$ cat src/rtl/coo_aggregate_sched.sv
// -----------------------------------------------------------------------------
// coo_aggregate_sched
//
// Purpose:
//   Sequences GCN neighbour aggregation over a COO edge list (row,col pairs,
//   sorted by row). Each edge is read from the COO buffer and turned into one
//   aggregate request to the feature accumulator. Requests use a valid/ready
//   handshake, and the number of issued-but-unacked requests is credit limited.
//   The scheduler reports each finished row, counts finished rows and pulses
//   done at the end of a pass.
//
// Parameters:
//   EDGE_AW : COO buffer address width (max 2**EDGE_AW edges)
//   NODE_W  : node index width (row/col)
//   MAX_OUT : max issued-but-unacked aggregate requests (1..15)
//
// Ports:
//   clk           in   rising-edge clock
//   reset         in   asynchronous, active-high reset
//   start         in   launch a pass; only looked at while idle
//   num_edges     in   edge count, captured together with start
//   coo_rd_en     out  COO buffer read strobe
//   coo_rd_addr   out  COO buffer read address
//   coo_row       in   edge row, valid the cycle after coo_rd_en
//   coo_col       in   edge col, valid the cycle after coo_rd_en
//   agg_valid     out  aggregate request valid
//   agg_ready     in   accumulator accepts the request
//   agg_row       out  destination node of the request
//   agg_col       out  source node of the request
//   agg_ack       in   one-cycle completion pulse per accepted request
//   row_done      out  one-cycle pulse: all edges of row_done_idx issued+acked
//   row_done_idx  out  row index belonging to row_done
//   rows_done_cnt out  finished rows this pass, wraps modulo 2**NODE_W
//   busy          out  high whenever a pass is in progress
//   done          out  one-cycle pulse at the end of a pass
//   ack_err       out  sticky: agg_ack seen with nothing outstanding
// -----------------------------------------------------------------------------
module coo_aggregate_sched #(
  parameter int EDGE_AW = 6,
  parameter int NODE_W  = 3,
  parameter int MAX_OUT = 4
) (
  input  logic               clk,
  input  logic               reset,
  input  logic               start,
  input  logic [EDGE_AW:0]   num_edges,
  output logic               coo_rd_en,
  output logic [EDGE_AW-1:0] coo_rd_addr,
  input  logic [NODE_W-1:0]  coo_row,
  input  logic [NODE_W-1:0]  coo_col,
  output logic               agg_valid,
  input  logic               agg_ready,
  output logic [NODE_W-1:0]  agg_row,
  output logic [NODE_W-1:0]  agg_col,
  input  logic               agg_ack,
  output logic               row_done,
  output logic [NODE_W-1:0]  row_done_idx,
  output logic [NODE_W-1:0]  rows_done_cnt,
  output logic               busy,
  output logic               done,
  output logic               ack_err
);

  // Four bits hold any credit limit in the supported 1..15 range.
  localparam int              OutW    = 4;
  localparam logic [OutW-1:0] MaxOutC = OutW'(MAX_OUT);

  typedef enum logic [2:0] {
    IDLE,
    FETCH,
    CAPT,
    ISSUE,
    DRAIN,
    FIN
  } state_e;

  state_e              state_q, state_d;
  logic [EDGE_AW:0]    ptr_q, ptr_d;
  logic [EDGE_AW:0]    nedges_q, nedges_d;
  logic [NODE_W-1:0]   edge_row_q, edge_row_d;
  logic [NODE_W-1:0]   edge_col_q, edge_col_d;
  logic [OutW-1:0]     out_q, out_d;
  logic                have_prev_q, have_prev_d;
  logic [NODE_W-1:0]   prev_row_q, prev_row_d;
  logic                pend_q, pend_d;
  logic [NODE_W-1:0]   pend_row_q, pend_row_d;
  logic                row_done_q, row_done_d;
  logic [NODE_W-1:0]   row_done_idx_q, row_done_idx_d;
  logic [NODE_W-1:0]   cnt_q, cnt_d;
  logic                done_q, done_d;
  logic                ack_err_q, ack_err_d;

  logic                hs;
  logic                ack_ok;
  logic                ack_bad;
  logic [EDGE_AW:0]    ptr_inc;

  // Issue is held off while credits are exhausted or while a finished row is
  // still waiting for its row_done. Neither condition can newly appear while
  // valid is already high (credits only return, and a row becomes pending
  // only on an accept), so a raised valid stays up until it is accepted.
  assign agg_valid = (state_q == ISSUE) && (out_q < MaxOutC) && !pend_q;
  assign hs        = agg_valid && agg_ready;
  assign ack_ok    = agg_ack && (out_q != '0);
  assign ack_bad   = agg_ack && (out_q == '0);
  assign ptr_inc   = ptr_q + 1'b1;

  assign coo_rd_en     = (state_q == FETCH);
  assign coo_rd_addr   = ptr_q[EDGE_AW-1:0];
  assign agg_row       = edge_row_q;
  assign agg_col       = edge_col_q;
  assign row_done      = row_done_q;
  assign row_done_idx  = row_done_idx_q;
  assign rows_done_cnt = cnt_q;
  assign busy          = (state_q != IDLE);
  assign done          = done_q;
  assign ack_err       = ack_err_q;

  always_comb begin
    state_d        = state_q;
    ptr_d          = ptr_q;
    nedges_d       = nedges_q;
    edge_row_d     = edge_row_q;
    edge_col_d     = edge_col_q;
    out_d          = out_q;
    have_prev_d    = have_prev_q;
    prev_row_d     = prev_row_q;
    pend_d         = pend_q;
    pend_row_d     = pend_row_q;
    row_done_d     = 1'b0;
    row_done_idx_d = row_done_idx_q;
    cnt_d          = cnt_q;
    done_d         = 1'b0;
    ack_err_d      = ack_err_q;

    // A request and an ack in the same cycle cancel out; an ack with nothing
    // outstanding is flagged and does not underflow the counter.
    if (hs && !ack_ok) begin
      out_d = out_q + 1'b1;
    end else if (!hs && ack_ok) begin
      out_d = out_q - 1'b1;
    end
    if (ack_bad) begin
      ack_err_d = 1'b1;
    end

    unique case (state_q)
      IDLE: begin
        if (start) begin
          ptr_d       = '0;
          nedges_d    = num_edges;
          cnt_d       = '0;
          ack_err_d   = 1'b0;
          have_prev_d = 1'b0;
          pend_d      = 1'b0;
          state_d     = (num_edges == '0) ? FIN : FETCH;
        end
      end

      FETCH: begin
        state_d = CAPT;
      end

      CAPT: begin
        edge_row_d = coo_row;
        edge_col_d = coo_col;
        state_d    = ISSUE;
      end

      ISSUE: begin
        if (hs) begin
          ptr_d       = ptr_inc;
          have_prev_d = 1'b1;
          prev_row_d  = edge_row_q;
          // The very first edge of a pass has no previous row to close.
          if (have_prev_q && (edge_row_q != prev_row_q)) begin
            pend_d     = 1'b1;
            pend_row_d = prev_row_q;
          end
          state_d = (ptr_inc < nedges_q) ? FETCH : DRAIN;
        end
      end

      DRAIN: begin
        // A still-pending earlier row is reported first (below); the last
        // row of the pass closes on the following cycle.
        if ((out_q == '0) && !pend_q) begin
          row_done_d     = 1'b1;
          row_done_idx_d = prev_row_q;
          cnt_d          = cnt_q + 1'b1;
          state_d        = FIN;
        end
      end

      FIN: begin
        done_d  = 1'b1;
        state_d = IDLE;
      end

      default: begin
        state_d = IDLE;
      end
    endcase

    // Pending-row completion can land in any busy state once all requests
    // have drained.
    if ((state_q != IDLE) && pend_q && (out_q == '0)) begin
      row_done_d     = 1'b1;
      row_done_idx_d = pend_row_q;
      pend_d         = 1'b0;
      cnt_d          = cnt_q + 1'b1;
    end
  end

  always_ff @(posedge clk or posedge reset) begin
    if (reset) begin
      state_q        <= IDLE;
      ptr_q          <= '0;
      nedges_q       <= '0;
      edge_row_q     <= '0;
      edge_col_q     <= '0;
      out_q          <= '0;
      have_prev_q    <= 1'b0;
      prev_row_q     <= '0;
      pend_q         <= 1'b0;
      pend_row_q     <= '0;
      row_done_q     <= 1'b0;
      row_done_idx_q <= '0;
      cnt_q          <= '0;
      done_q         <= 1'b0;
      ack_err_q      <= 1'b0;
    end else begin
      state_q        <= state_d;
      ptr_q          <= ptr_d;
      nedges_q       <= nedges_d;
      edge_row_q     <= edge_row_d;
      edge_col_q     <= edge_col_d;
      out_q          <= out_d;
      have_prev_q    <= have_prev_d;
      prev_row_q     <= prev_row_d;
      pend_q         <= pend_d;
      pend_row_q     <= pend_row_d;
      row_done_q     <= row_done_d;
      row_done_idx_q <= row_done_idx_d;
      cnt_q          <= cnt_d;
      done_q         <= done_d;
      ack_err_q      <= ack_err_d;
    end
  end

endmodule
$ cat config.mk
export PLATFORM = ihp-sg13g2
export DESIGN_NAME = coo_aggregate_sched
export DESIGN_NICKNAME = d
export VERILOG_FILES = /design/src/rtl/coo_aggregate_sched.sv
export SDC_FILE = /design/constraint.sdc
export NUM_CORES = 1
export LEC_CHECK = 0
export BUFFER_PORTS_ARGS = -buffer_cell sg13g2_buf_2
export CAP_MARGIN = 20
export CORE_UTILIZATION = 40
export CTS_CLUSTER_SIZE = 8
export DETAILED_ROUTE_END_ITERATION = 6
export SKIP_CTS_REPAIR_TIMING = 1
export SLEW_MARGIN = 0
export SYNTH_ARGS = -nofsm -noshare
export SYNTH_HDL_FRONTEND = slang
export SYNTH_SLANG_ARGS = --single-unit
$ cat constraint.sdc
create_clock -name clk -period 1.54 [get_ports clk]
set_input_delay 0.231 -clock clk [delete_from_list [all_inputs] [get_ports clk]]
set_output_delay 0.231 -clock clk [all_outputs]
set_load 0.05 [all_outputs]
$ cat ihp-sg13g2_excerpts/config.mk
# Excerpt of ihp-sg13g2/config.mk
# A value set with ?= is a default, which the design's own settings replace.
export DONT_USE_CELLS += \
sg13g2_lgcp_1 \
sg13g2_sighold \
sg13g2_slgcp_1 \
sg13g2_dfrbp_2
export MIN_ROUTING_LAYER    ?= Metal2
export MAX_ROUTING_LAYER    ?= Metal5
$ cat ihp-sg13g2_excerpts/tech.lef
# Excerpt of ihp-sg13g2/lef/sg13g2_tech.lef
LAYER Metal1
  TYPE ROUTING ;
  DIRECTION HORIZONTAL ;
  PITCH 0.42 ;
  WIDTH 0.16 ;
END Metal1
LAYER Metal2
  TYPE ROUTING ;
  DIRECTION VERTICAL ;
  PITCH 0.48 ;
  WIDTH 0.20 ;
END Metal2
LAYER Metal3
  TYPE ROUTING ;
  DIRECTION HORIZONTAL ;
  PITCH 0.42 ;
  WIDTH 0.20 ;
END Metal3
LAYER Metal4
  TYPE ROUTING ;
  DIRECTION VERTICAL ;
  PITCH 0.48 ;
  WIDTH 0.20 ;
END Metal4
LAYER Metal5
  TYPE ROUTING ;
  DIRECTION HORIZONTAL ;
  PITCH 0.42 ;
  WIDTH 0.20 ;
END Metal5
# Excerpt of ihp-sg13g2/lef/sg13g2_stdcell.lef
SITE CoreSite
  CLASS CORE ;
  SIZE 0.48 BY 3.78 ;
END CoreSite
$ cat ihp-sg13g2_excerpts/setRC.tcl
# Excerpt of ihp-sg13g2/setRC.tcl
# kohm/um and pF/um, for estimates until the routed wires are extracted.
set_layer_rc -layer Metal2 -resistance 2.53519E-03 -capacitance 1.69121E-04
set_layer_rc -layer Metal3 -resistance 1.54329E-03 -capacitance 1.82832E-04
set_layer_rc -layer Metal4 -resistance 6.31424E-04 -capacitance 1.66454E-04
set_layer_rc -layer Metal5 -resistance 6.84051E-04 -capacitance 8.57431E-05
set_wire_rc -signal -resistance 2.07259E-03 -capacitance 1.73072E-04
set_wire_rc -clock -resistance 2.48603E-03 -capacitance 1.44812E-04
$ cat ihp-sg13g2_excerpts/cells.lib
/* Excerpt of the cell library that the flow read, with its values unchanged. It holds, for a
   selection of cell families, the type with the most instances after synthesis (run 1). Some cells
   of the worst setup path after synthesis (run 1) are included. Some of that path's arcs have their
   delay table, in full. Further tables are examples, with their first few index points only.
   Everything else is left out. */
/* ihp-sg13g2/lib/sg13g2_stdcell_typ_1p20V_25C.lib */
library (sg13g2_stdcell_typ_1p20V_25C) {
  delay_model : table_lookup;
  capacitive_load_unit (1,pf);
  leakage_power_unit : "1pW";
  time_unit : "1ns";
  voltage_unit : "1V";
  nom_temperature : 25;
  nom_voltage : 1.2;
  operating_conditions (sg13g2_stdcell_typ_1p20V_25C) {
    process : 1;
    temperature : 25;
    voltage : 1.2;
  }
  power_lut_template (POWER_7x7ds1) {
    variable_1 : input_transition_time;
    variable_2 : total_output_net_capacitance;
  }
  lu_table_template (TIMING_DELAY_7x7ds1) {
    variable_1 : input_net_transition;
    variable_2 : total_output_net_capacitance;
  }
  power_lut_template (passive_POWER_7x1ds1) {
    variable_1 : input_transition_time;
  }
  cell (sg13g2_and3_1) {
    area : 12.7008;
    pin (X) {
      direction : "output";
      function : "(A*B*C)";
      max_capacitance : 0.3;
      timing () {
        related_pin : "C";
        timing_sense : positive_unate;
        timing_type : combinational;
        cell_rise (TIMING_DELAY_7x7ds1) {
          index_1 ("0.0186, 0.0966, 0.174, 0.3294, 0.6408, 1.263, 2.5074");
          index_2 ("0.001, 0.0234, 0.039, 0.0648, 0.108, 0.18, 0.3");
          values ( \
            "0.102966, 0.178324, 0.22243, 0.294124, 0.413739, 0.612853, 0.944214", \
            "0.132, 0.208011, 0.252019, 0.323793, 0.443281, 0.642261, 0.973695", \
            "0.152779, 0.230248, 0.274508, 0.346346, 0.466001, 0.665074, 0.997022", \
            "0.18448, 0.264937, 0.309197, 0.381143, 0.500783, 0.699853, 1.03113", \
            "0.230182, 0.31692, 0.361601, 0.433694, 0.553215, 0.752401, 1.08406", \
            "0.288852, 0.39, 0.4359, 0.508476, 0.62829, 0.827051, 1.15799", \
            "0.366046, 0.489932, 0.541633, 0.617824, 0.73948, 0.938305, 1.27002" \
          );
        }
      }
    }
    pin (A) {
      direction : "input";
      capacitance : 0.00253572;
    }
    pin (B) {
      direction : "input";
      capacitance : 0.00251441;
    }
    pin (C) {
      direction : "input";
      capacitance : 0.00252248;
    }
  }
  cell (sg13g2_dfrbpq_1) {
    area : 48.9888;
    cell_leakage_power : 510.516;
    pin (Q) {
      direction : "output";
      function : "IQ";
      max_capacitance : 0.3;
    }
    pin (CLK) {
      direction : "input";
      capacitance : 0.00276968;
      internal_power () {
        rise_power (passive_POWER_7x1ds1) {
          index_1 ("0.0186, 0.0966, 0.174");
          values ( \
            "0.0110468, 0.0106605, 0.0106869" \
          );
        }
      }
    }
    pin (D) {
      direction : "input";
      capacitance : 0.00141962;
    }
    pin (RESET_B) {
      direction : "input";
      capacitance : 0.00508666;
    }
    ff (IQ,IQN) {
      clear : "RESET_B'";
      clocked_on : "CLK";
      next_state : "D";
    }
  }
  cell (sg13g2_mux2_1) {
    area : 18.144;
    cell_leakage_power : 246.339;
    pin (X) {
      direction : "output";
      function : "(!S*A0)+(S*A1)";
      max_capacitance : 0.3;
      internal_power () {
        related_pin : "S";
        rise_power (POWER_7x7ds1) {
          index_1 ("0.0186, 0.0966, 0.174");
          index_2 ("0.001, 0.0234, 0.039");
          values ( \
            "0.00907677, 0.00945737, 0.00948487", \
            "0.00898543, 0.00934673, 0.00940513", \
            "0.00895423, 0.00924473, 0.00930633" \
          );
        }
      }
    }
    pin (A0) {
      direction : "input";
      capacitance : 0.00278055;
    }
    pin (A1) {
      direction : "input";
      capacitance : 0.00288461;
    }
    pin (S) {
      direction : "input";
      capacitance : 0.00505031;
    }
  }
  cell (sg13g2_nand2_1) {
    area : 7.2576;
    cell_leakage_power : 81.2456;
    pin (Y) {
      direction : "output";
      function : "!(A*B)";
      max_capacitance : 0.3;
    }
    pin (A) {
      direction : "input";
      capacitance : 0.00288593;
    }
    pin (B) {
      direction : "input";
      capacitance : 0.00297812;
    }
  }
  cell (sg13g2_nand4_1) {
    area : 10.8864;
    pin (Y) {
      direction : "output";
      function : "!(A*B*C*D)";
      max_capacitance : 0.3;
      timing () {
        related_pin : "A";
        timing_sense : negative_unate;
        timing_type : combinational;
        cell_fall (TIMING_DELAY_7x7ds1) {
          index_1 ("0.0186, 0.0966, 0.174, 0.3294, 0.6408, 1.263, 2.5074");
          index_2 ("0.001, 0.0234, 0.039, 0.0648, 0.108, 0.18, 0.3");
          values ( \
            "0.0571422, 0.23621, 0.358715, 0.560983, 0.899797, 1.46363, 2.40448", \
            "0.0832838, 0.269501, 0.392465, 0.595222, 0.934148, 1.49842, 2.43911", \
            "0.101703, 0.302745, 0.426483, 0.629321, 0.968394, 1.53301, 2.47339", \
            "0.128065, 0.362824, 0.492718, 0.69756, 1.03638, 1.60097, 2.54196", \
            "0.166688, 0.458366, 0.607765, 0.829731, 1.17673, 1.74079, 2.68016", \
            "0.222943, 0.598115, 0.783269, 1.04512, 1.43144, 2.02012, 2.9652", \
            "0.306275, 0.798252, 1.03454, 1.36326, 1.83016, 2.50546, 3.51282" \
          );
        }
      }
    }
    pin (A) {
      direction : "input";
      capacitance : 0.00287103;
    }
    pin (B) {
      direction : "input";
      capacitance : 0.00301034;
    }
    pin (C) {
      direction : "input";
      capacitance : 0.00302907;
    }
    pin (D) {
      direction : "input";
      capacitance : 0.00299934;
    }
  }
  cell (sg13g2_o21ai_1) {
    area : 9.072;
    cell_leakage_power : 126.64;
    pin (Y) {
      direction : "output";
      function : "!((A1+A2)*B1)";
      max_capacitance : 0.3;
    }
    pin (A1) {
      direction : "input";
      capacitance : 0.00337155;
    }
    pin (A2) {
      direction : "input";
      capacitance : 0.0033406;
    }
    pin (B1) {
      direction : "input";
      capacitance : 0.00320963;
    }
  }
}
Cells and area after synthesis (run 1), for the excerpt's cell types
Cells by type
  dfrbpq_1: number 44, area of all instances 2155.5 um^2
  o21ai_1: number 24, area of all instances 217.7 um^2
  mux2_1: number 20, area of all instances 362.9 um^2
  nand2_1: number 16, area of all instances 116.1 um^2
  nand4_1: number 2, area of all instances 21.8 um^2
  and3_1: number 1, area of all instances 12.7 um^2
  other types (23): number 118, area of all instances 1164.6 um^2
  all cells: number 225, area of all instances 4051.3 um^2

Cell delays on the worst setup path before layout (run 1)
No wires, ideal clock.
Launch
  kind: flip-flop to flip-flop
  clock arrival at the launching flip-flop: 0.0000 ns
Arcs
  dfrbpq_1: pins CLK -> Q, edges rise -> rise, slew at the input 0.0000 ns, fanout 7, output load 0.0208 pF, arc delay 0.2048 ns, arrival at the output 0.2048 ns
  nor2b_1: pins B_N -> Y, edges rise -> rise, slew at the input 0.0930 ns, fanout 4, output load 0.0110 pF, arc delay 0.1626 ns, arrival at the output 0.3674 ns
  and3_1: pins C -> X, edges rise -> rise, slew at the input 0.1160 ns, fanout 2, output load 0.0526 pF, arc delay 0.2955 ns, arrival at the output 0.6628 ns
  and2_1: pins B -> X, edges rise -> rise, slew at the input 0.2242 ns, fanout 1, output load 0.0039 pF, arc delay 0.1418 ns, arrival at the output 0.8047 ns
  buf_4: pins A -> X, edges rise -> rise, slew at the input 0.0349 ns, fanout 10, output load 0.0325 pF, arc delay 0.1054 ns, arrival at the output 0.9101 ns
  nand4_1: pins A -> Y, edges rise -> fall, slew at the input 0.0496 ns, fanout 1, output load 0.0029 pF, arc delay 0.0830 ns, arrival at the output 0.9930 ns
  a22oi_1: pins B1 -> Y, edges fall -> rise, slew at the input 0.0768 ns, fanout 1, output load 0.0030 pF, arc delay 0.0917 ns, arrival at the output 1.0847 ns
  a21oi_1: pins B1 -> Y, edges rise -> fall, slew at the input 0.0730 ns, fanout 2, output load 0.0057 pF, arc delay 0.0518 ns, arrival at the output 1.1366 ns
  a21o_1: pins A2 -> X, edges fall -> fall, slew at the input 0.0628 ns, fanout 1, output load 0.0014 pF, arc delay 0.1195 ns, arrival at the output 1.2560 ns
End of the path
  arrival time: 1.2560 ns
  data required time: 1.4210 ns
  path slack: 0.1650 ns

==> out/metrics.yaml, run 1 <==
status: "complete, no violations"
area_growth_pct: 12.18
firstDrtPassIters: 4
unrepaired_setup_endpoints_after_global_routing: "no"
num_tap_cells: 0
grt_antenna_before_repair: 0
worst-r2r-cell-count: 7
routedLengthmetal2_um: 3793
fp-row-count: 26
wl_um: 6998
synthesis.area_mm2: 0.004052
remaining_global_route_overflow: 0
grt_pass1_wl_um: 11110
endpoint_kind: "flop"
fin_worst_skew_ns: 0.006979
syn-mean-instance-area_um2: 18.01
hold_path_startpoint: "start"
drt-wirelength-per-cell_um: 24.82
startpoint_type: "flop"
wl_metal4_um: 102
first_iter_violations: 125
globalRouteTotalUtil_pct: 5.565
num_io_pins: 42
post-route-util_pct: 46.10
totalPowerFinal_uw: 4122
place.gp.congestion: 0.4798
max_slew.worst_pin.slew_ns: 0.2918
vias_per_cell: 6.110
synth_fp_nets: 243
hold_path_depth: 2
insertion_delay_ns: 0.24
irDropWorstVdd_v: 0.005738
core-area_mm2: 0.009859
multiInputGateArea_mm2: 0.001655
die_area_mm2: 0.01840
finalCritPeriodShare_pct: 91.42
cts.clk_slew.worst_paths_ns: 0.05
synthDistinctLibCells: 29
vias: 1723
fanout_violations: 0
timing.final.hold_violations: 0
finalMaxSlewViolations: 0
drc: 0
reg2reg_from: "state_q[1]"
regArea_mm2: 0.002156
post_synth_inst_count: 225
drv.max_cap_violation_count: 0
setup_tns_ns: 0
tritoncts_sinks: 44
timing.final.setup_violations: 0
regToRegEndpoint: "ptr_q[1]"
port_buffer_cells: 41
fillers: 602
clock_period_minus_worst_slack_ns: 1.408
root_buffer: "sg13g2_buf_4"
layout.nets: 298
postPlaceCellArea_mm2: 0.004393
synth_sequential_area_ratio_pct: 53.20
regToRegSetupSlack_ns: 0.13
finalHoldWorstSlack_ns: 0.1645
starting_density_of_the_core_pct: 41.09
chipWidth_um: 135.6
cts_tree: "built"
commonest_non_fill_non_tap_cell_in_the_layout: "sg13g2_dfrbpq_1"
critPathMaxStageDelay_ns: 0.26
cp_cell_sequence: "nor2b_1, nand4_1, buf_1, buf_1, nor2_1, o21ai_1, o21ai_1"
crit_type: "reg -> reg"
pwr_density_cell_mw_per_mm2: 906.8
ratio_of_cells_with_drive_above_1_in_the_final_layout_pct: 19.15
timing.critical_path.max_delay_family: "simple AND/OR/NAND/NOR gates"
yosys_warnings: 1
metal3_length_um: 3101
worst_ep_required_time_ns: 1.63
dieHeight_um: 135.6
timing.critical_path.buf_inv: 2
place_hpwl_um: 5374
postSynthRegisterBits: 44
n_antenna_cell: 0
largest_net_degree_at_the_start_of_global_routing: 9
cts-buffers-inserted: 9
min_to: "ack_err"
fmax_mhz: 710.3
worst_hold_path_type: "in -> reg"
vias_in_the_first_global_route: 1799
most-common-layout-cells: "44 x sg13g2_dfrbpq_1, 43 x sg13g2_buf_2, 24 x sg13g2_o21ai_1"
cts.htree.levels: 3
design_area_mm2: 0.004545
clockBufferDepth: 2
leakage_uw: 0.3523
slew-limit-headroom_pct: 88.36
slowest_stage: "sg13g2_nand4_1"
ant_nets: 0
worst_path_arrival_ns: 1.50
critical_path.max_fanout: 7
==> sequential cells by signal, indices dropped and copies added (netlist names), 3 cells and up <==
name           count
agg_col            3
agg_row            3
nedges_q           7
out_q              4
pend_row_q         3
prev_row_q         3
ptr_q              7
row_done_idx       3
rows_done_cnt      3
state_q            3
==> synth_stat cells <==
master	n	area share (%)
sg13g2_xor2_1	3	1.1
sg13g2_nand4_1	2	0.54
sg13g2_nor2_1	13	2.3
sg13g2_buf_8	4	2.3
sg13g2_mux2_1	20	9.0
sg13g2_nand3_1	11	2.5
sg13g2_nor4_1	1	0.27
sg13g2_dfrbpq_1	44	53
sg13g2_xnor2_1	6	2.1
sg13g2_a22oi_1	6	1.6
sg13g2_and3_2	1	0.31
sg13g2_nand3b_1	1	0.31
sg13g2_nand2b_1	5	1.1
sg13g2_or4_1	1	0.36
sg13g2_nand2_1	16	2.9
sg13g2_a21o_1	5	1.6
sg13g2_o21ai_1	24	5.4
sg13g2_and2_1	5	1.1
sg13g2_buf_1	10	1.8
sg13g2_inv_1	11	1.5
sg13g2_nor2b_1	6	1.3
sg13g2_or2_1	2	0.45
sg13g2_and4_1	1	0.36
sg13g2_buf_4	1	0.36
sg13g2_or3_1	1	0.31
sg13g2_nor3_1	9	2.0
sg13g2_a21oi_1	13	2.9
sg13g2_a221oi_1	2	0.72
sg13g2_and3_1	1	0.31
==> final cells by class <==
type                    count  share of cell area, %
flip-flops and latches     44                  47.43
multi-input cells         155                  36.41
repair buffers             59                  11.50
clock buffers               9                  2.874
inverters                  11                  1.317
clock inverters             4                 0.4790
==> power by group <==
| part | total, uW | switching [uW] | internal, uW |
|---|---|---|---|
| clock network | 482 | 259 | 222 |
| registers | 2390 | 257 | 2140 |
| logic | 1250 | 737 | 510 |
==> routing by layer <==
metal | vias to the layer above | share of wire, % | GRT usage [%]
Metal1 | 932 | - | -
Metal2 | 765 | 54 | 14.11
Metal3 | 26 | 44 | 8.755
Metal4 | 0 | 1.5 | 0
Metal5 | - | 0 | 0
==> worst register-to-register path, delay by kind of cell (launching register included) <==
| kind | cells | stage delay [ns] |
|---|---|---|
| buffers and inverters | 2 | 0.30 |
| DFF | 1 | 0.25 |
| AOI/OAI and AO/OA | 2 | 0.14 |
| and+or+nand+nor | 3 | 0.58 |
==> cells by family after synthesis <==
| logic type | after synthesis | share of synthesized area (%) |
|---|---|---|
| AOI/OAI and AO/OA | 50 | 12.18 |
| xor gates and xnor gates | 9 | 3.225 |
| buffers and inverters | 26 | 5.956 |
| DFF | 44 | 53.20 |
| muxes | 20 | 8.957 |
| and+or+nand+nor | 76 | 16.48 |
==> stage by stage <==
step	instances	setup slack, ns
after floorplan	225	0.1650
after global placement	269	0.1417
after detailed placement	269	0.1716
after CTS	282	0.1281
after global routing	282	0.02377
final	282	0.1321
==> worst max path at each step <==
stage | startpoint | endpoint | slack, ns | cells past startpoint
final | state_q[1] | ptr_q[1] | 0.13 | 7
after floorplan | state_q[1] | state_q[0] | 0.17 | 8
after CTS | state_q[1] | ptr_q[1] | 0.13 | 7
after global placement | state_q[1] | ptr_q[1] | 0.14 | 7
after detailed placement | state_q[1] | ptr_q[1] | 0.17 | 7
after global routing | state_q[1] | ptr_q[1] | 0.02 | 7
No activity file was read; power rests on OpenSTA's default activity.
==> inputs of run 2 (changes only) <==
PLACE_DENSITY = 0.68   (was not set)
==> run 2 against run 1 <==
First-iteration DRC count up 6.4%. Register-to-register slack is essentially flat. Utilization fell by 0.092 points. Clock skew decreased by 0.0030 ns. Critical path depth grew 1.
==> out/metrics.yaml, run 2 (synthesis results as in run 1) <==
ant_nets: 0  # unchanged
critPathMaxStageDelay_ns: 0.27  # about the same
remaining_global_route_overflow: 0  # unchanged
crit_type: "reg -> reg"
pwr_density_cell_mw_per_mm2: 904.4  # -0.26%
path_common_cell: "sg13g2_a21oi_1"
regToRegSetupSlack_ns: 0.14  # about the same
grt-busiest-layer: "Metal2"
fillers: 605  # +0.50%
timing.critical_path.max_delay_family: "compound AO/OA/AOI/OAI gates"
largest_net_degree_at_the_start_of_global_routing: 9  # unchanged
vias: 1716  # -0.41%
die_area_mm2: 0.01840  # unchanged
slowest_stage: "sg13g2_dfrbpq_1"
core-area_mm2: 0.009859  # unchanged
fanout_violations: 0  # unchanged
worst_hold_path_type: "in -> reg"
finalMaxSlewViolations: 0  # unchanged
fmax_mhz: 712.9  # +0.36%
startpoint_type: "flop"
area_growth_pct: 11.96
pwr-share-seq_pct: 58.3  # +0.2 points
drc: 0  # unchanged
dieHeight_um: 135.6  # unchanged
endpoint_kind: "flop"
cts.htree.levels: 3  # unchanged
vias_in_the_first_global_route: 1817  # +1.0%
tritoncts_sinks: 44  # unchanged
timing.final.hold_violations: 0  # unchanged
timing.final.setup_violations: 0  # unchanged
fp-row-count: 26  # unchanged
drv.max_cap_violation_count: 0  # unchanged
grt_pass1_wl_um: 11290  # +1.6%
internal-power_uw: 2867  # about the same
insertion_delay_ns: 0.23  # about the same
status: "complete, no violations"
setup_tns_ns: 0  # unchanged
irDropWorstVdd_v: 0.005213  # -9.1%
unrepaired_setup_endpoints_after_global_routing: "no"
power.switching_fraction_pct: 30.11  # -0.28 points
grtUsagemetal3_pct: 8.204  # -0.55 points
cp_cell_sequence: "and4_1, buf_1, a21oi_1, o21ai_1, nand4_1, a22oi_1, a21oi_1, a21o_1"
commonest_non_fill_non_tap_cell_in_the_layout: "sg13g2_dfrbpq_1"
comb_power_share_pct: 30.1  # about the same
finalCritPeriodShare_pct: 91.09  # -0.33 points
leakage_uw: 0.3510  # -0.36%
worst_ep_required_time_ns: 1.66  # +0.03 ns
root_buffer: "sg13g2_buf_4"
num_io_pins: 42  # unchanged
vias_per_cell: 6.064  # -0.76%
port_buffer_cells: 41  # unchanged
largestRegisters: "nedges_q x7, ptr_q x7, out_q x4"
critical_path.max_fanout: 8  # +1
n_antenna_cell: 0  # unchanged
ratio_of_cells_with_drive_above_1_in_the_final_layout_pct: 18.73  # -0.42 points
layout.nets: 299  # +0.34%
slew-limit-headroom_pct: 86.47  # -1.9 points
globalRouteTotalUtil_pct: 5.604  # +0.039 points
timing.critical_path.buf_inv: 1  # -1
grt_antenna_before_repair: 0  # unchanged
num_tap_cells: 0  # unchanged
finalHoldWorstSlack_ns: 0.1737  # +0.009202 ns
worst_path_arrival_ns: 1.52  # +0.02 ns
chipWidth_um: 135.6  # unchanged
cts_tree: "built"
net-switching-power_uw: 1235  # -1.4%
fin_worst_skew_ns: 0.004013  # -0.002966 ns
clock_period_minus_worst_slack_ns: 1.403  # -0.005041 ns
starting_density_of_the_core_pct: 41.09  # unchanged
most-common-layout-cells: "44 x sg13g2_dfrbpq_1, 43 x sg13g2_buf_2, 24 x sg13g2_o21ai_1"
firstDrtPassIters: 4  # unchanged
wl_um: 6998  # unchanged
drt-wirelength-per-cell_um: 24.73  # -0.35%
place.gp.congestion: 0.5198  # +8.3%
gr-usage-metal4_pct: 0  # unchanged
place_hpwl_um: 5316  # -1.1%
clockBufferDepth: 2  # unchanged
cts.clk_slew.worst_paths_ns: 0.05  # about the same
first_iter_violations: 133  # +6.4%
routing_usage_on_metal2_pct: 15.01  # +0.89 points
clock_power_share_pct: 11.6  # about the same
cts-buffers-inserted: 9  # unchanged
max_slew.worst_pin.slew_ns: 0.3392  # +0.04744 ns
run 2: changes by cell type in the layout (fill, tap and decap cells not counted), sizes merged:
| cell | delta |
|---|---|
| buf | +1 |
run 2: final timing paths:
path                       startpoint         end  cells after the start
setup / recovery             ptr_q[2]  state_q[0]                      8
hold / removal                  start     ack_err                      2
setup reg to reg             ptr_q[2]  state_q[0]                      8
hold reg to reg               ack_err     ack_err                      2
max in group asynchronous       reset    out_q[3]                      4
min in group asynchronous       reset  agg_col[1]                      2
run 2: layout make-up:
class | instances | area [um^2] | area share (%)
repair buffers | 60 | 513.5 | 11.32
clock buffers | 9 | 130.6 | 2.880
flip-flops and latches | 44 | 2156 | 47.52
inverters | 11 | 59.88 | 1.320
multi-input cells | 155 | 1655 | 36.48
clock inverters | 4 | 21.77 | 0.4800
run 2: layer usage:
layer / vias to the layer above / share of wire [%] / wire length (um)
Metal1: 927 / - / -
Metal2: 758 / 57 / 3972
Metal3: 29 / 41 / 2839
Metal4: 2 / 2.5 / 173
Metal5: - / 0.19 / 13
run 2: per-stage QoR:
step / cell area (um^2) / total power (uW) / instances / worst slack (ns) / utilization (%)
finish: 4536 / 4103 / 283 / 0.1372 / 46.01
floorplan: 4052 / 3354 / 225 / 0.1650 / -
CTS: 4536 / 4139 / 283 / 0.1435 / 46.01
global placement: 4384 / 3629 / 270 / 0.2058 / 44.46
global route: 4536 / 4328 / 283 / 0.03565 / 46.01
detailed placement: 4384 / 3651 / 270 / 0.1739 / 44.46
run 2: power groups by stage:
stage          logic, uW  registers (uW)  clock network (uW)
2_1_floorplan        774            2580                   0
3_3_place_gp        1230            2400                   0
3_5_place_dp        1240            2410                   0
4_1_cts             1250            2390                 497
5_1_grt             1340            2440                 547
6_report            1240            2390                 477
run 2: worst reg2reg max path, delay by kind of cell (launching register included):
family	cells	stage delay [ns]
simple gates	2	0.36
flops	1	0.27
buf+inv	1	0.16
compound gates	5	0.50
==> inputs of run 3 (changes only) <==
ABC_AREA = 1   (was not set)
CORE_UTILIZATION = 50   (was 40)
PLACE_DENSITY = 0.81   (was 0.68)
==> run 3 against run 2 <==
Fmax down 0.19%. Synthesized cell count is 11% higher. Final area shrank 1.2%. Critical endpoint is now state_q[2]. Register-to-register slack about the same. Flip-flop and latch count is the same. Final cell count rose by 8.5%. Highest routed layer is now Metal4.
==> out/metrics.yaml, run 3 <==
synthesized_area_fraction_occupied_by_ao_oa_aoi_and_oai_cells_pct: 10.21  # -2.0 points
fanout_violations: 0  # unchanged
synthesis.area_mm2: 0.003977  # -1.8%
tritoncts_sinks: 44  # unchanged
biggest_area_contributors_in_the_synthesized_netlist: "sg13g2_dfrbpq_1 54%, sg13g2_nand2_1 8.2%, sg13g2_o21ai_1 5.0%, sg13g2_inv_1 4.9%, sg13g2_mux2_1 4.6%"
share_of_synthesized_cell_area_in_and_or_nand_and_nor_gates_pct: 20.07  # +3.6 points
finalMaxSlewViolations: 0  # unchanged
layout.nets: 323  # +8.0%
comb_power_share_pct: 32.8  # +2.7 points
insertion_delay_ns: 0.23  # about the same
critPathMaxStageDelay_ns: 0.24  # -0.03 ns
synth_mux_area_share_pct: 4.562  # -4.4 points
commonest_non_fill_non_tap_cell_in_the_layout: "sg13g2_nand2_1"
endpoint_kind: "flop"
postSynthRegisterBits: 44  # unchanged
path_common_cell: "sg13g2_nand2_1"
post-place-ws_ns: 0.1014  # -0.07251 ns
clockBufferDepth: 2  # unchanged
globalRouteTotalUtil_pct: 6.325  # +0.72 points
timing.critical_path.max_delay_family: "simple AND/OR/NAND/NOR gates"
synthFlopType: "sg13g2_dfrbpq_1"
area_growth_pct: 12.64
drv.max_cap_violation_count: 0  # unchanged
worst_ep_required_time_ns: 1.65  # about the same
power.switching_fraction_pct: 31.80  # +1.7 points
remaining_global_route_overflow: 0  # unchanged
vias_per_cell: 5.893  # -2.8%
fp-row-count: 23  # -12%
netlist_top_cells_count: "45 x sg13g2_nand2_1, 44 x sg13g2_dfrbpq_1, 36 x sg13g2_inv_1"
n_antenna_cell: 0  # unchanged
worst_path_arrival_ns: 1.51  # about the same
wl_um: 6902  # -1.4%
place_hpwl_um: 5444  # +2.4%
fin_worst_skew_ns: 0.005292  # +0.001278 ns
core-area_mm2: 0.007720  # -22%
post_synth_inst_count: 249  # +11%
internal-power_uw: 2943  # +2.6%
max_slew.worst_pin.slew_ns: 0.2692  # -0.06998 ns
most-common-layout-cells: "45 x sg13g2_nand2_1, 44 x sg13g2_dfrbpq_1, 43 x sg13g2_buf_2"
ratio_of_cells_with_drive_above_1_in_the_final_layout_pct: 19.87  # +1.1 points
synth_fp_nets: 267  # +9.9%
fmax_mhz: 711.5  # -0.19%
pwr-share-seq_pct: 56.3  # -2.0 points
place.detailed.instances: 291  # +7.8%
grt_antenna_before_repair: 0  # unchanged
net-switching-power_uw: 1372  # +11%
firstDrtPassIters: 4  # unchanged
dieHeight_um: 124.2  # -8.4%
synth_comb_area_leader: "simple AND/OR/NAND/NOR gates"
irDropWorstVdd_v: 0.008013  # +54%
crit_type: "reg -> reg"
cp_cell_sequence: "inv_4, nand3_1, nor2_2, and2_1, inv_1, nand2_1, nand2_1, nor3_1, a21oi_1"
synthDominantAreaCellType: "sg13g2_dfrbpq_1"
synthXorXnorAreaFrac_pct: 2.555  # -0.67 points
final.setup.worst_slack_ns: 0.1346  # -0.002638 ns
slew-limit-headroom_pct: 89.26  # +2.8 points
first_iter_violations: 90  # -32%
num_io_pins: 42  # unchanged
chipWidth_um: 124.2  # -8.4%
root_buffer: "sg13g2_buf_4"
synthDistinctLibCells: 25  # -14%
vias: 1809  # +5.4%
leakage_uw: 0.2275  # -35%
timing.final.hold_violations: 0  # unchanged
drc: 0  # unchanged
slowest_stage: "sg13g2_dfrbpq_1"
syn-mean-instance-area_um2: 15.97  # -11%
die_area_mm2: 0.01542  # -16%
drt-wirelength-per-cell_um: 22.48  # -9.1%
vias_in_the_first_global_route: 1803  # -0.77%
pwr_density_cell_mw_per_mm2: 963.2  # +6.5%
cts-buffers-inserted: 9  # unchanged
worst_hold_path_type: "in -> reg"
cts.htree.levels: 3  # unchanged
metal3_length_um: 2959  # +4.2%
starting_density_of_the_core_pct: 51.52  # +10 points
cts_tree: "built"
status: "complete, no violations"
wl_metal4_um: 153  # -12%
largest_net_degree_at_the_start_of_global_routing: 9  # unchanged
largestRegisters: "nedges_q x7, ptr_q x7, out_q x4"
clock_period_minus_worst_slack_ns: 1.405  # +0.002638 ns
startpoint_type: "flop"
setup_tns_ns: 0  # unchanged
num_tap_cells: 0  # unchanged
finalCritPeriodShare_pct: 91.26  # +0.17 points
clock_power_share_pct: 10.8  # -0.8 points
routedLengthmetal2_um: 3790  # -4.6%
critical_path.max_fanout: 8  # unchanged
synth_sequential_area_ratio_pct: 54.20  # +1.0 points
timing.critical_path.buf_inv: 2  # +1
synth_most_common_cell: "sg13g2_nand2_1"
timing.final.setup_violations: 0  # unchanged
place.gp.congestion: 0.4990  # -4.0%
yosys.area.top_type_share_pct: 54.20  # +1.0 points
grt_pass1_wl_um: 11000  # -2.6%
yosys_warnings: 1  # unchanged
ant_nets: 0  # unchanged
cts.clk_slew.worst_paths_ns: 0.05  # about the same
port_buffer_cells: 41  # unchanged
final_non_filler_cells: 307  # +8.5%
[run 3: metrics by stage]
stage / area [um^2] / hold WS (ns) / total power [uW] / utilization [%]
floorplan: 3977 / 0.2682 / 3477 / -
finish: 4480 / 0.1816 / 4315 / 58.03
detailed placement: 4306 / 0.2821 / 3854 / 55.77
global route: 4480 / 0.1683 / 4537 / 58.03
CTS: 4458 / 0.1771 / 4330 / 57.74
global placement: 4306 / 0.2775 / 3813 / 55.77
[run 3: power groups by stage]
stage	clock, uW	combinational [uW]	sequential, uW
floorplan	0	818	2660
global placement	0	1370	2440
detailed placement	0	1400	2450
CTS	485	1410	2430
global route	530	1530	2470
finish	468	1420	2430
[run 3: final timing paths]
path	from	end	slack, ns	depth (start not counted)
setup / recovery	state_q[2]	state_q[2]	0.13	9
hold / removal	num_edges[4]	nedges_q[4]	0.18	3
setup reg to reg	state_q[2]	state_q[2]	0.13	9
hold reg to reg	ack_err	ack_err	0.29	2
max in group asynchronous	reset	nedges_q[0]	0.83	4
min in group asynchronous	reset	prev_row_q[1]	0.34	2
[run 3: final cells by class]
| cell class | count | area [um^2] |
|---|---|---|
| sequential | 44 | 2156 |
| inverter | 38 | 214.1 |
| multi-input combinational | 158 | 1488 |
| fill | 415 | 3241 |
| clock buffer | 9 | 130.6 |
| clock inverter | 4 | 21.77 |
| timing repair buffer | 54 | 469.9 |
[run 3: kinds of logic after synthesis]
family | Yosys count
AOI/OAI and AO/OA | 43
buffers and inverters | 47
and+or+nand+nor | 98
xor gates and xnor gates | 7
muxes | 10
DFF | 44
[run 3: per-layer routing]
metal   global-route usage (%)  part of all wire (%)
Metal2                   16.34                    55
Metal3                   9.790                    43
Metal4                       0                   2.2
Metal5                       0                     0
[run 3: worst reg2reg max path, delay by kind of cell, from the launching register on]
family	cells	stage delay, ns
AO/OA/AOI/OAI	1	0.08
AND/OR/NAND/NOR	6	0.75
flip-flops	1	0.24
buffers and inverters	2	0.22
